===== config.mk =====
export PLATFORM = ihp-sg13g2
export DESIGN_NAME = uart_rx
export DESIGN_NICKNAME = d
export VERILOG_FILES = /design/src/rtl/uart_pkg.sv /design/src/rtl/uart_rx_sync2.sv /design/src/rtl/uart_rx.sv
export SDC_FILE = /design/constraint.sdc
export NUM_CORES = 1
export LEC_CHECK = 0
export BUFFER_PORTS_ARGS = -buffer_cell sg13g2_buf_2
export CORE_ASPECT_RATIO = 1.25
export CORE_UTILIZATION = 62
export CTS_CLUSTER_DIAMETER = 150
export CTS_CLUSTER_SIZE = 5
export DETAILED_ROUTE_END_ITERATION = 10
export PLACE_DENSITY = 0.84
export SYNTH_ARGS = -nofsm -noshare
export SYNTH_HDL_FRONTEND = slang
export SYNTH_SLANG_ARGS = --single-unit

===== constraint.sdc =====
create_clock -name clk -period 3 [get_ports clk]
set_input_delay 0.3 -clock clk [delete_from_list [all_inputs] [get_ports clk]]
set_output_delay 0.3 -clock clk [all_outputs]
set_load 0.01 [all_outputs]

===== src/rtl/uart_pkg.sv =====
// uart_pkg: shared definitions for the serial receive and transmit paths.
//   uart_rx_state_t            receiver FSM state encoding
//   CLKS_PER_BIT_115200_50MHZ  bit period in clocks for 115200 baud at 50 MHz
package uart_pkg;

  localparam int CLKS_PER_BIT_115200_50MHZ = 434;

  typedef enum logic [2:0] {
    RX_IDLE,
    RX_START,
    RX_DATA,
    RX_STOP,
    RX_BREAK
  } uart_rx_state_t;

endpackage


===== src/rtl/uart_rx_sync2.sv =====
// sync2: generic two-flop synchronizer for a single asynchronous input.
//   clk    destination clock
//   rst    asynchronous active-low reset; both flops load RST_VAL
//   d      asynchronous input
//   q      synchronized output (two clk edges of latency)
module sync2 #(
  parameter logic RST_VAL = 1'b1
) (
  input  logic clk,
  input  logic rst,
  input  logic d,
  output logic q
);

  logic meta_p0;

  always_ff @(posedge clk or negedge rst) begin
    if (!rst) begin
      meta_p0 <= RST_VAL;
      q       <= RST_VAL;
    end else begin
      meta_p0 <= d;
      q       <= meta_p0;
    end
  end

endmodule


===== src/rtl/uart_rx.sv =====
// uart_rx: 8N1 serial receiver with a single-byte holding register and a
// valid/ready output handshake.
//   clk        system clock
//   rst        asynchronous active-low reset
//   rx         raw serial line, asynchronous to clk, idles high
//   data       received byte, stable while valid is high
//   valid      data holds an unconsumed byte
//   ready      consumer accepts; transfer on valid & ready
//   frame_err  one-cycle pulse when a stop bit is sampled low
//   overrun    one-cycle pulse when a byte completes while data is still held
module uart_rx
  import uart_pkg::*;
#(
  parameter int CLKS_PER_BIT = CLKS_PER_BIT_115200_50MHZ
) (
  input  logic       clk,
  input  logic       rst,
  input  logic       rx,
  output logic [7:0] data,
  output logic       valid,
  input  logic       ready,
  output logic       frame_err,
  output logic       overrun
);

  localparam int                DATA_W    = 8;
  localparam int                CNT_W     = $clog2(CLKS_PER_BIT);
  localparam logic [CNT_W-1:0]  HALF_LOAD = CNT_W'(CLKS_PER_BIT / 2 - 1);
  localparam logic [CNT_W-1:0]  FULL_LOAD = CNT_W'(CLKS_PER_BIT - 1);

  logic                rx_p0;
  logic                rx_p1;
  uart_rx_state_t      state;
  logic [CNT_W-1:0]    cnt;
  logic [2:0]          bit_idx;
  logic [DATA_W-1:0]   shreg;
  logic                cnt_done;
  logic                xfer;

  assign cnt_done = (cnt == '0);
  assign xfer     = valid & ready;

  // Stage p0: metastability filter on the raw line
  sync2 #(
    .RST_VAL (1'b1)
  ) u_sync (
    .clk (clk),
    .rst (rst),
    .d   (rx),
    .q   (rx_p0)
  );

  // Stage p1: registered copy of the synchronized line drives every FSM
  // decision, so the start edge is seen three edges after the line falls
  // and all samples land at the centre of their bit.
  always_ff @(posedge clk or negedge rst) begin
    if (!rst) begin
      rx_p1     <= 1'b1;
      state     <= RX_IDLE;
      cnt       <= '0;
      bit_idx   <= '0;
      shreg     <= '0;
      data      <= '0;
      valid     <= 1'b0;
      frame_err <= 1'b0;
      overrun   <= 1'b0;
    end else begin
      rx_p1     <= rx_p0;
      frame_err <= 1'b0;
      overrun   <= 1'b0;
      if (xfer) begin
        valid <= 1'b0;
      end

      unique case (state)
        RX_IDLE: begin
          if (!rx_p1) begin
            cnt   <= HALF_LOAD;
            state <= RX_START;
          end
        end

        RX_START: begin
          if (!cnt_done) begin
            cnt <= cnt - CNT_W'(1);
          end else if (!rx_p1) begin
            cnt     <= FULL_LOAD;
            bit_idx <= '0;
            state   <= RX_DATA;
          end else begin
            // line went back high by mid-bit: a glitch, not a start bit
            state <= RX_IDLE;
          end
        end

        RX_DATA: begin
          if (!cnt_done) begin
            cnt <= cnt - CNT_W'(1);
          end else begin
            shreg[bit_idx] <= rx_p1;
            cnt            <= FULL_LOAD;
            if (bit_idx == 3'd7) begin
              state <= RX_STOP;
            end else begin
              bit_idx <= bit_idx + 3'd1;
            end
          end
        end

        RX_STOP: begin
          if (!cnt_done) begin
            cnt <= cnt - CNT_W'(1);
          end else if (rx_p1) begin
            // a byte consumed on this very cycle frees the holding register
            if (!valid || ready) begin
              data  <= shreg;
              valid <= 1'b1;
            end else begin
              overrun <= 1'b1;
            end
            state <= RX_IDLE;
          end else begin
            frame_err <= 1'b1;
            state     <= RX_BREAK;
          end
        end

        RX_BREAK: begin
          // hold off until the line returns high so a stuck-low line
          // cannot be decoded as an endless stream of zero bytes
          if (rx_p1) begin
            state <= RX_IDLE;
          end
        end

        default: state <= RX_IDLE;
      endcase
    end
  end

endmodule


### Yosys cells after proc, flatten, opt, wreduce, memory -nomap -nowiden

Cells that the tools add are included.

* add/sub/neg operators: 2
* $lt $le $gt $ge: 2
* equality and inequality tests: 15
* muxes and demuxes: 35
* bitwise logic cells: 1
* reductions and logical operators: 12

Operators with widths (number)
* 2-to-1 mux 9 bit: 5
* one-hot mux 9 bit (4 select lines): 1
* 2-to-1 mux 3 bit: 11
* != test 2 bit, second input constant: 9
* one-hot mux 3 bit (5 select lines): 1
* 2-to-1 mux 1 bit: 13
* logical NOT 9 bit: 1
* subtractor 9 x 1 -> 9 bit, second input constant: 1
* bitwise mux 8 bit: 1
* AND reduction 4 bit: 2
* equality test 3 x 2 -> 1 bit, second input constant: 2
* equality test 3 bit, second input constant: 2
* one-hot mux 3 bit (2 select lines): 1
* AND reduction 6 bit: 1
* AND reduction 5 bit: 1
* less-than comparator 3 x 4 -> 1 bit, second input constant: 1
* nonzero test 4 bit: 1
* adder 3 x 1 -> 3 bit, second input constant: 1
* demux 1 bit (select 3 bit): 1
* equality test 3 x 1 -> 1 bit, second input constant: 1
* greater-or-equal comparator 3 x 1 -> 1 bit, second input constant: 1
* logical NOT 3 bit: 1
* != test 3 bit, second input constant: 1
* 2-to-1 mux 2 bit: 1
* other kinds (6): 6

* register bits after elaboration: 37
* input bits: 4
* logic and storage cells: 78

### Depth between registers and ports, before layout

Gate-level depths: netlist of the first run.

* word-level depth: 6
* mapped depth: 6
* gate-level depth less buffers: 5

### Hierarchy

From an unflattened synthesis of the first run, not the netlist that was laid out.

* cells, all modules: 167
* area total of the unflattened synthesis: 3109.7 sq um

Modules (own cells, without submodules)
* uart_rx: times used 1, cells each 163, area each 2997.2 sq um
* sync2: times used 1, cells each 4, area each 112.5 sq um

### Worst setup path before layout of the first run

Ideal clock, no wire load.

* path type: reg2reg
* start point: reg cnt[3]
* end point: reg data[0]
* setup time: 0.118 ns
* arrival: 0.989 ns
* setup slack: 1.893 ns
* stages on the path, launching flop included: 7
* cell sequence: dfrbpq_1 -> nor4_2 -> and3_1 -> buf_8 -> nand3_1 -> buf_4 -> mux2_1

* cells in the longest elaborated chain, start to end: 2

RTL lines
* start, declared: line uart_rx.sv:34 `logic [CNT_W-1:0] cnt;`
* start signal, assigned: line uart_rx.sv:85 `cnt <= cnt - CNT_W'(1);`
* start signal, assigned: line uart_rx.sv:98 `cnt <= cnt - CNT_W'(1);`
* start signal, assigned: line uart_rx.sv:112 `cnt <= cnt - CNT_W'(1);`
* logical NOT 9 bit: line uart_rx.sv:40 `assign cnt_done = (cnt == '0);`
* AND reduction 4 bit (no line)
* end signal, assigned: line uart_rx.sv:116 `data <= shreg;`
* end, declared: line uart_rx.sv:19 `output logic [7:0] data,`

Every way passes these cells.
A chain may end at the register's enable or synchronous reset.

### Worst setup path in the final report of the first run

* start point: reg cnt[0]
* end point: reg data[6]

Same word-level chain as after synthesis.

==> results of run 1 <==
layer usage:
metal / global-route usage / up-vias / part of all wire
Metal5: 0 / - / 0
Metal1: - / 681 / -
Metal2: 0.185 / 583 / 0.55
Metal3: 0.0845 / 63 / 0.37
Metal4: 0.00311 / 0 / 0.073
cell usage after synthesis, drive strengths merged (3+ instances only):
library cell and count:
inv 8, a21oi 6, nor3 10, nor2 19, nand2 13, nand2b 5
nand4 3, buf 7, o21ai 20, mux2 17, nand3 11, and2 3
dfrbpq 37
kinds of logic (layout without fill, tap and decap cells):
family | Yosys count | count (layout) | synth area share
simple gates | 71 | 71 | 0.198
buf+inv | 15 | 45 | 0.0386
mux | 17 | 17 | 0.0979
compound gates | 30 | 30 | 0.0904
flops | 37 | 37 | 0.575
cells in the final DEF (no fill, tap or decap), types with 3 or more instances in the layout:
cell type | synthesis | layout
buf_1 | 3 | 11
nand4_1 | 3 | 3
buf_4 | 1 | 9
nor3_1 | 9 | 9
and2_1 | 3 | 3
nand3_1 | 11 | 11
dfrbpq_1 | 37 | 37
mux2_1 | 17 | 17
inv_1 | 8 | 11
a21oi_1 | 6 | 6
buf_2 | 2 | 14
nand2_1 | 12 | 12
nor2_1 | 19 | 19
nand2b_1 | 5 | 5
o21ai_1 | 20 | 20
where the power goes:
part	switching, mW	total (mW)	internal, mW
Clock	0.102	0.215	0.113
Sequential	0.0331	0.769	0.736
Combinational	0.0843	0.135	0.0511
Total	0.220	1.12	0.899
final cells by class:
| cell class | instances | area share |
|---|---|---|
| Clock inverter | 3 | 0.00476 |
| Inverter | 8 | 0.0127 |
| Clock buffer | 9 | 0.0381 |
| Sequential cell | 37 | 0.529 |
| Timing Repair Buffer | 25 | 0.0603 |
| Multi-Input combinational cell | 118 | 0.355 |
worst max-delay path by stage:
stage / startpoint / depth (start not counted) / slack (ps) / endpoint
3_5_place_dp: cnt[0] / 4 / 1570 / data[6]
4_1_cts: cnt[0] / 4 / 1560 / data[6]
2_1_floorplan: cnt[3] / 6 / 1890 / data[0]
5_1_grt: cnt[0] / 6 / 1460 / cnt[0]
3_3_place_gp: cnt[0] / 4 / 1640 / data[6]
6_report: cnt[0] / 4 / 1560 / data[6]
flip-flops by register name (all words and copies together) (netlist names):
signal / count
bit_idx: 3
shreg: 8
u_sync.q: 1
data: 8
valid: 1
state: 3
frame_err: 1
cnt: 9
rx_p1: 1
u_sync.meta_p0: 1
overrun: 1
worst reg2reg max path, stage delays in order (launching register included):
cell	delay, ps
dfrbpq_1	220
nor4_2	280
and3_1	210
nand3_1	390
mux2_1	230
==> results.md, run 1 <==
Global route:
- The residual overflow from global routing is 0.
- The first-pass GRT wire length is 7800 um.
- The number of antenna violations at the first check in global routing is 0.
- For this run, the total global-route usage over all layers was measured as 0.0648.
- The via count of the first global-routing pass is 1324.
- Entering global routing, the biggest net connects 9 pins.

Timing:
- The setup total negative slack is 0 ps.
- The number of pins exceeding their max-slew limit in the final report came to 0.
- The routed design could run at a clock period as short as 1440 ps.
- The worst setup margin is 1560 ps.
- Setup repair after global routing left no endpoint under its margin.
- Measured against its own limit, the worst slew margin works out to 0.822.
- Based on the critical path, the design can be clocked at up to 696 MHz.
- The max-fanout violation count is 0.
- The number of endpoints failing setup at the final stage is 0.
- The final worst-path cycle share is 0.479.
- The final-report hold violation count came to 0.
- On the final layout, the worst hold slack is 184 ps.
- The worst-margin pin slew is 446 ps.
- The clock tree skew after final layout is 2.15 ps.

Routing:
- The average wire length per cell after detail routing is 23.3 um.
- For this block, the initial DRC count from the detailed router was 108.
- In this run the remaining antenna-violating nets after routing total 0.
- The total via count after detailed routing is 1327.
- The final wirelength is 4660 um.
- The via-per-instance ratio is 6.64.
- The routed length on Metal4 is 342 um.
- The first detailed-routing pass ran for 4 iterations.
- The routed length on Metal3 is 1750 um.
- The number of design rule violations left after detail routing is 0.
- After detailed routing, the wire length on Metal2 is 2570 um.

Placed design:
- Port buffering added 14 buffers.
- Once placement completed, the tool counted placed cells totaling 188.
- The total cell area at the placement stage is 3280 um^2.
- After legalization and detailed placement, the total HPWL measured 3670 um.
- The worst setup slack before clock tree synthesis is 1570 ps.
- The placer's final routability congestion estimate is 0.482.

Power and ir drop:
- The largest voltage drop on the vdd net is 2750 uV.
- The overall power of the completed layout is 1.12 mW.
- Dividing total power by cell area gives a power density of 327 nW/um^2.
- The leakage power of the design is 106 nW.

Floorplan:
- The core footprint is 4790 um^2.
- For this design the top-level I/O count stands at 15.
- The total number of placement rows is 20.
- Across the placement rows, the number of tap cells is 0.
- For this configuration, the core starts out at a cell density of 0.658.
- The die area is 11300 um^2.
- The chip width is 98.8 um.
- The height of the die is 115 um.

Clock network:
- The root cell of the clock tree is buf_4.
- The clock drives 37 sinks.
- TritonCTS built the clock tree.
- The buffer levels on the longest clock path is 2.
- The post-CTS resize count is 0.
- After clock tree synthesis, the clock-pin slew on the worst setup and hold paths is 40 ps.
- Counting the buffers created by CTS gives 9.
- The count of H-tree levels built during CTS is 3.
- The number of hold buffers added after CTS is 0.
- The insertion delay of the later-clocked pin in the worst-skew pair is 220 ps.
- The number of post-CTS setup repair buffers is 0.

Synth:
- The synthesis warning total is 1.
- After synthesis the cells add up to 3150 um^2.
- The cell taking the most area after synthesis is dfrbpq_1.
- The number of nets in the synthesized netlist is 174.
- The per-instance average area after synthesis is 18.5 um^2.
- Synthesis handed over a netlist of 170 instances.
- Among all flip-flop cells after synthesis, the most frequent one is dfrbpq_1.
- The unique cell type count in the Yosys netlist is 26.
- Of the post-synthesis cell area, the dominant cell type holds 0.575.
- After synthesis the netlist holds a flip-flop and latch count of 37.
- Of the synthesized area, sequential elements account for 0.575.
- Sorting the synthesized cells by area gives the leading types as dfrbpq_1, mux2_1, o21ai_1, nor2_1, nand3_1.

Finish:
- Compared with the post-synthesis result, the final layout area differs by 8.75%.
- The post-route standard cell area excluding fillers is 3430 um^2.
- The final instance count without filler cells is 200.
- In the final design database the tool counted 203 nets.
- The area taken by flip-flops and latches is 1810 um^2.
- Summing all multi-input logic gate instances after layout gives 1220 um^2.
- The final core area utilization is 0.716.
- In the final layout, the share of cells above drive strength 1 is 0.130.
- After filler insertion, the fill cell instance count of the layout stands at 206.
- The repair_antennas step left the layout with diodes totalling 0.

Worst setup path:
- The largest fanout on the critical path is 8.
- In this design, the stage delay of the slowest critical-path cell is 390 ps.
- The startpoint type of the worst setup path is a flop.
- The critical path's top delay family is simple AND/OR/NAND/NOR gates.
- On the critical path, the stage with the largest delay is an instance of nand3_1.
- At the worst endpoint, the arrival time is 1530 ps.
- Measured in cells, the most critical reg-to-reg path has a length of 4.
- The worst setup path is of the reg2reg kind.
- STA classifies the critical path endpoint as a flop.
- Data on the critical path is required at its endpoint by 3100 ps.
- The signal on the critical path passes through nor4_2 -> and3_1 -> nand3_1 -> mux2_1.
- Together, buffers and inverters on the worst path number 0.
- The capture instance of the worst register-to-register path is data[6].
- In this run the register-to-register setup slack is 1560 ps.
- In this run the critical register-to-register path is launched from cnt[0].

Min path:
- The start point of the worst hold path is rx.
- The depth of the worst hold-timing path is 2.
- For hold timing, the worst endpoint is u_sync.meta_p0.
- The path category of the worst min-delay check is in2reg.

Run status:
- The run finished with clean final reports.

Flow run:
- Max-cap violations in this run came to 0.
(Power assumes the default switching activity.)
==> inputs of run 2 (changes only) <==
--- a/config.mk
+++ b/config.mk
@@ -7,11 +7,11 @@
 export LEC_CHECK = 0
 export BUFFER_PORTS_ARGS = -buffer_cell sg13g2_buf_2
 export CORE_ASPECT_RATIO = 1.25
-export CORE_UTILIZATION = 62
+export CORE_UTILIZATION = 58
 export CTS_CLUSTER_DIAMETER = 150
 export CTS_CLUSTER_SIZE = 5
 export DETAILED_ROUTE_END_ITERATION = 10
-export PLACE_DENSITY = 0.84
+export PLACE_DENSITY = 0.8
 export SYNTH_ARGS = -nofsm -noshare
 export SYNTH_HDL_FRONTEND = slang
 export SYNTH_SLANG_ARGS = --single-unit
==> constraint.sdc (replaced) <==
create_clock -name clk -period 1.5 [get_ports clk]
set_input_delay 0.15 -clock clk [delete_from_list [all_inputs] [get_ports clk]]
set_output_delay 0.15 -clock clk [all_outputs]
set_load 0.01 [all_outputs]
==> run 2 against run 1 <==
Effect of this change: utilization fell by 4.9 points; design area rose by 0.85%; combinational power rose by 100%; register-to-register slack got worse by 1400 ps; critical path type unchanged; worst hold slack got worse by 150 ps; maximum frequency rose by 8.1%; setup slack got worse by 1400 ps; highest routed layer unchanged.
==> results.md, run 2 (synthesis gave the netlist of run 1 again) <==
Run status:
- Result of the run: finished clean (unchanged).

Finish:
- The share of post-route cells with drive strength above 1 is 0.127 (was 0.130).
- The final instance count without filler cells came to 204 (was 200).
- The flip-flop count of the largest register after layout is 9 (unchanged).
- The number of nets in the final layout is 207 (was 203).
- The antenna diode count is 0 (unchanged).
- The area growth from synthesis to final layout is 9.67% (was 8.75%).
- Commonest non-fill, non-tap cells in the layout: dfrbpq_1, o21ai_1, nor2_1, mux2_1, buf_1 (was dfrbpq_1, o21ai_1, nor2_1, mux2_1, buf_2).
- The register with the most flip-flops is cnt (unchanged).
- The post-route standard cell area excluding fillers is 3460 um^2 (was 3430 um^2).
- Biggest registers after layout: cnt x9, data x8, shreg x8 (unchanged).
- The most common library cell in the layout ignoring fill and taps was dfrbpq_1 (unchanged).

Routing:
- The number of design rule violations left after detail routing is 0 (unchanged).
- The via-per-instance ratio is 6.52 (was 6.64).
- The first-pass iteration count of the detailed router is 4 (unchanged).
- The final wirelength is 4650 um (was 4660 um).
- The remaining antenna violation count was 0 (unchanged).
- The violation count after the first detailed-routing iteration is 84 (was 108).
- The total via count after detailed routing is 1331 (was 1327).
- The average wire length per cell after detail routing is 22.8 um (was 23.3 um).

Floorplan:
- The height of the die is 117 um (was 115 um).
- The number of top-level design ports is 15 (unchanged).
- The total number of placement rows came to 21 (was 20).
- The total number of tap cells came to 0 (unchanged).
- The starting density of the core is 0.608 (was 0.658).
- The core footprint is 5180 um^2 (was 4790 um^2).
- The die area was 11900 um^2 (was 11300 um^2).
- The chip width is 101 um (was 98.8 um).

Global route:
- The first-pass GRT wire length is 7980 um (was 7800 um).
- The residual overflow from global routing came to 0 (unchanged).
- The number of antenna violations at the first check in global routing is 0 (unchanged).
- The overall global routing resource usage was 0.0610 (was 0.0648).
- The maximum number of pins on one net before global-route repair is 9 (unchanged).
- The via count of the first global-routing pass is 1349 (was 1324).

Timing:
- The number of pins exceeding their max-slew limit in the final report is 0 (unchanged).
- The setup total negative slack is 0 ps (unchanged).
- The final worst-path cycle share is 0.886 (was 0.479).
- The time the final worst path needs with I/O delays and setup was 1330 ps (was 1440 ps).
- The worst-margin pin slew is 254 ps (was 446 ps).
- The worst relative slew slack is 0.899 (was 0.822).
- The max-fanout violation count was 0 (unchanged).
- The number of endpoints failing setup at the final stage is 0 (unchanged).
- The achievable frequency is 753 MHz (was 696 MHz).
- The clock tree skew after final layout is 5.24 ps (was 2.15 ps).
- Unrepaired setup endpoints after global routing: false (unchanged).
- The final-report hold violation count is 0 (unchanged).

Worst setup path:
- The data arrival time of the worst path is 1430 ps (was 1530 ps).
- The startpoint type of the worst setup path was a flop (unchanged).
- The capturing element type of the critical path is a flop (unchanged).
- The required time at the endpoint of the critical path is 1600 ps (was 3100 ps).
- The classification of the worst setup path is reg2reg (unchanged).
- The largest fanout on the critical path is 8 (unchanged).

Power and ir drop:
- The largest voltage drop on the vdd net is 5190 uV (was 2750 uV).
- The ratio of total power to cell area is 649 nW/um^2 (was 327 nW/um^2).
- The leakage power of the design is 127 nW (was 106 nW).

Clock network:
- The number of hold buffers added after CTS was 0 (unchanged).
- The root cell of the clock tree is buf_4 (unchanged).
- The count of H-tree levels built during CTS was 3 (unchanged).
- The insertion delay of the later-clocked pin in the worst-skew pair was 220 ps (about the same).
- The TritonCTS clock tree is done (unchanged).
- The total clock buffers created by CTS is 9 (unchanged).
- The buffer levels on the longest clock path came to 2 (unchanged).
- The clock transition time at the flip-flop clock pins of the worst setup and hold paths is 40 ps (about the same).
- The CTS sink count is 37 (unchanged).

Placed design:
- The total half-perimeter wirelength after legalization and detailed placement is 3560 um (was 3670 um).
- The number of I/O port buffers is 14 (unchanged).
- The total cell area at the placement stage is 3300 um^2 (was 3280 um^2).
- The placer's final routability congestion estimate is 0.460 (was 0.482).
- The instance count after placement with tap cells included is 191 (was 188).

Flow run:
- The number of max-cap violations is 0 (unchanged).

Min path:
- The path category of the worst min-delay check was in2reg (unchanged).
run 2: layout make-up:
| type | count | area [um^2] |
|---|---|---|
| flip-flops and latches | 37 | 1810 |
| fillers | 243 | 1730 |
| multi-input cells | 118 | 1220 |
| repair buffers | 29 | 236 |
| clock buffers | 9 | 131 |
| inverters | 8 | 43.5 |
| clock inverters | 3 | 16.3 |
run 2: path summary, 6_finish.rpt:
kind,startpoint,endpoint,slack (ps),cells past startpoint
worst max-delay path,cnt[3],data[1],170,6
min in group asynchronous,rst,cnt[1],130,1
max in group asynchronous,rst,overrun,910,3
worst min-delay path,rx,u_sync.meta_p0,30,2
worst min register to register,u_sync.q,rx_p1,200,0
worst max register to register,cnt[3],data[1],170,6
run 2: report_power, final:
group	internal, mW	total (mW)	switching, mW
registers	1.47	1.54	0.0653
logic	0.105	0.270	0.165
clock network	0.225	0.437	0.211
run 2: metal layers:
layer,track usage,routed length [um]
Metal4,0,145
Metal5,0,0
Metal3,0.0797,1840
Metal2,0.180,2660
run 2: worst max-delay path, cell delays in order (launching register included):
cell and delay [ps]:
dfrbpq_1 200, nor4_2 170, buf_1 160, and3_1 200, nand3_1 100, buf_1 190, mux2_1 180
run 2: through the flow:
step	hold slack, ps	utilization	setup slack, ps	power [mW]
2_1_floorplan	184	-	393	1.73
3_3_place_gp	186	0.637	178	1.79
3_5_place_dp	185	0.637	125	1.81
4_1_cts	23.4	0.666	108	2.25
5_1_grt	10.3	0.667	67.9	2.34
6_report	31.4	0.667	172	2.24
run 2: what timing repair did:
action	4_1_cts	5_1_grt
gates resized for setup	0	0
endpoints found under the setup margin	0	5
setup buffers	0	1
==> inputs of run 3 (changes only) <==
--- a/config.mk
+++ b/config.mk
@@ -11,6 +11,7 @@
 export CTS_CLUSTER_DIAMETER = 150
 export CTS_CLUSTER_SIZE = 5
 export DETAILED_ROUTE_END_ITERATION = 10
+export MAX_ROUTING_LAYER = Metal4
 export PLACE_DENSITY = 0.8
 export SYNTH_ARGS = -nofsm -noshare
 export SYNTH_HDL_FRONTEND = slang
==> constraint.sdc (replaced) <==
create_clock -name clk -period 1.5 [get_ports clk]
set_input_delay 0.3 -clock clk [delete_from_list [all_inputs] [get_ports clk]]
set_output_delay 0.3 -clock clk [all_outputs]
set_load 0.01 [all_outputs]
==> run 3 against run 2 <==
Effect of this change: setup slack got worse by 21 ps; clock skew decreased by 2.1 ps; first-iteration DRC count increased by 7.1%; non-clock buffer count unchanged; largest power group unchanged.
==> results.md, run 3 (synthesis gave the netlist of run 1 again) <==
Run status:
- Result of the run: finished clean (unchanged).

Finish:
- The antenna diode count came to 0 (unchanged).
- The number of nets in the final layout is 207 (unchanged).
- Biggest registers after layout: cnt x9, data x8, shreg x8 (unchanged).
- The area taken by flip-flops and latches was 1810 um^2 (unchanged).
- Commonest non-fill, non-tap cells in the layout: dfrbpq_1, o21ai_1, nor2_1, mux2_1, buf_1 (unchanged).
- The register with the most flip-flops is cnt (unchanged).
- The count of filler cells inserted in the layout came to 246 (was 243).
- The footprint of the multi-input gates is 1220 um^2 (unchanged).
- The share of post-route cells with drive strength above 1 came to 0.127 (unchanged).
- The most common library cell in the layout ignoring fill and taps was dfrbpq_1 (unchanged).
- The flip-flop count of the largest register after layout is 9 (unchanged).
- The area growth from synthesis to final layout came to 9.67% (unchanged).
- The final instance count without filler cells was 204 (unchanged).

Power and ir drop:
- The largest voltage drop on the vdd net was 5970 uV (was 5190 uV).
- The fraction of power consumed by the clock network is 0.196 (was 0.195).
- The overall power of the completed layout is 2.24 mW (about the same).
- The combinational cell fraction of total power is 0.119 (was 0.120).
- The part of the power in registers was 0.686 (was 0.685).
- The switching power was 0.438 mW (was 0.442 mW).
- The switching share of power is 0.195 (was 0.197).
- The internal power consumption is 1.80 mW (about the same).
- The ratio of total power to cell area is 648 nW/um^2 (was 649 nW/um^2).
- The leakage power of the design is 128 nW (was 127 nW).

Placed design:
- The total half-perimeter wirelength after legalization and detailed placement is 3550 um (was 3560 um).
- The number of I/O port buffers came to 14 (unchanged).
- The instance count after placement with tap cells included came to 191 (unchanged).
- The worst setup slack before clock tree synthesis is 142 ps (was 125 ps).
- The placer's final routability congestion estimate is 0.563 (was 0.460).

Timing:
- The final-report hold violation count was 0 (unchanged).
- The achievable frequency came to 741 MHz (was 753 MHz).
- The number of pins exceeding their max-slew limit in the final report is 0 (unchanged).
- The final-layout worst hold slack was 180 ps (was 31.4 ps).
- The number of endpoints failing setup at the final stage came to 0 (unchanged).
- The final worst-path cycle share is 0.900 (was 0.886).
- Unrepaired setup endpoints after global routing: false (unchanged).
- The clock tree skew after final layout is 3.19 ps (was 5.24 ps).
- The time the final worst path needs with I/O delays and setup is 1350 ps (was 1330 ps).
- The max-fanout violation count came to 0 (unchanged).
- The worst relative slew slack is 0.891 (was 0.899).
- The worst setup margin came to 150 ps (was 172 ps).
- The worst-margin pin slew was 272 ps (was 254 ps).
- The setup total negative slack is 0 ps (unchanged).

Floorplan:
- The height of the die came to 117 um (unchanged).
- The total number of placement rows came to 21 (unchanged).
- The chip width is 101 um (unchanged).
- The starting density of the core is 0.608 (unchanged).
- The core footprint came to 5180 um^2 (unchanged).
- The die area was 11900 um^2 (unchanged).
- The number of top-level design ports is 15 (unchanged).
- The total number of tap cells is 0 (unchanged).

Worst setup path:
- Cell Chain, Critical Path: nor4_2 -> buf_1 -> and3_1 -> nand3_1 -> buf_1 -> mux2_1 (unchanged).
- The required time at the endpoint of the critical path is 1610 ps (was 1600 ps).
- The data arrival time of the worst path was 1460 ps (was 1430 ps).
- The library cell appearing most often on the critical path is buf_1 (unchanged).
- The classification of the worst setup path is reg2reg (unchanged).
- The highest cell delay on the worst timing path is 240 ps (was 200 ps).
- The capturing element type of the critical path is a flop (unchanged).
- The startpoint type of the worst setup path is a flop (unchanged).
- The critical path's top delay family was simple AND/OR/NAND/NOR gates (unchanged).
- The largest fanout on the critical path is 8 (unchanged).
- The buffer and inverter count on the worst path came to 2 (unchanged).
- The slowest stage cell on the critical path is nor4_2 (was dfrbpq_1).

Clock network:
- The count of H-tree levels built during CTS is 3 (unchanged).
- The total clock buffers created by CTS is 9 (unchanged).
- The CTS sink count is 37 (unchanged).
- The root cell of the clock tree is buf_4 (unchanged).
- The buffer levels on the longest clock path is 2 (unchanged).
- The TritonCTS clock tree is done (unchanged).
- The clock transition time at the flip-flop clock pins of the worst setup and hold paths came to 40 ps (about the same).
- The insertion delay of the later-clocked pin in the worst-skew pair came to 220 ps (about the same).
- The post-CTS resize count was 0 (unchanged).

Global route:
- The maximum number of pins on one net before global-route repair came to 9 (unchanged).
- The via count of the first global-routing pass is 1361 (was 1349).
- The first-pass GRT wire length is 7940 um (was 7980 um).
- The number of antenna violations at the first check in global routing was 0 (unchanged).
- The overall global routing resource usage is 0.0860 (was 0.0610).
- The residual overflow from global routing was 0 (unchanged).

Routing:
- The Metal2 routed wirelength after detailed routing is 2690 um (was 2660 um).
- The remaining antenna violation count came to 0 (unchanged).
- The routed length on Metal3 is 1770 um (was 1840 um).
- The violation count after the first detailed-routing iteration is 90 (was 84).
- The via-per-instance ratio is 6.39 (was 6.52).
- The number of design rule violations left after detail routing is 0 (unchanged).
- The average wire length per cell after detail routing was 22.5 um (was 22.8 um).
- The total via count after detailed routing is 1304 (was 1331).
- The routed length on Metal4 is 130 um (was 145 um).
- The final wirelength is 4600 um (was 4650 um).
- The first-pass iteration count of the detailed router is 4 (unchanged).

Min path:
- The path category of the worst min-delay check is in2reg (unchanged).

Flow run:
- The number of max-cap violations is 0 (unchanged).
run 3: final timing paths:
| path | from | cells past startpoint | slack [ps] | end |
|---|---|---|---|---|
| max | cnt[3] | 6 | 150 | data[5] |
| min in group asynchronous | rst | 1 | 310 | cnt[1] |
| max reg2reg | cnt[3] | 6 | 150 | data[5] |
| min reg2reg | u_sync.q | 0 | 200 | rx_p1 |
| max in group asynchronous | rst | 3 | 810 | data[6] |
| min | rx | 2 | 180 | u_sync.meta_p0 |
run 3: through the flow:
stage                util  area [um^2]
finish              0.667         3460
floorplan               -         3150
CTS                 0.666         3450
detailed placement  0.637         3300
global placement    0.637         3300
global route        0.667         3460
run 3: routing by layer:
metal	GRT usage	part of all wire	vias to the layer above
Metal1	-	-	690
Metal2	0.172	0.59	584
Metal3	0.0856	0.39	30
Metal4	0	0.028	0
Metal5	-	0	-
run 3: final cells by class:
class                           count  share of cell area
Sequential cell                    37               0.524
Multi-Input combinational cell    118               0.352
Timing Repair Buffer               29              0.0682
Clock buffer                        9              0.0378
Inverter                            8              0.0126
Clock inverter                      3             0.00472
run 3: what timing repair did:
item / 4_1_cts / 5_1_grt
endpoints found under the setup margin: 0 / 4
setup buffers: 0 / 1
endpoints found under the hold margin: 0 / 0
hold buffers: 0 / 0
run 3: power by group through the flow:
stage          logic, mW  clock network (mW)  registers (mW)
2_1_floorplan      0.200                   0            1.53
3_3_place_gp       0.250                   0            1.54
3_5_place_dp       0.259                   0            1.55
4_1_cts            0.259               0.450            1.53
5_1_grt            0.298               0.490            1.55
6_report           0.265               0.438            1.54
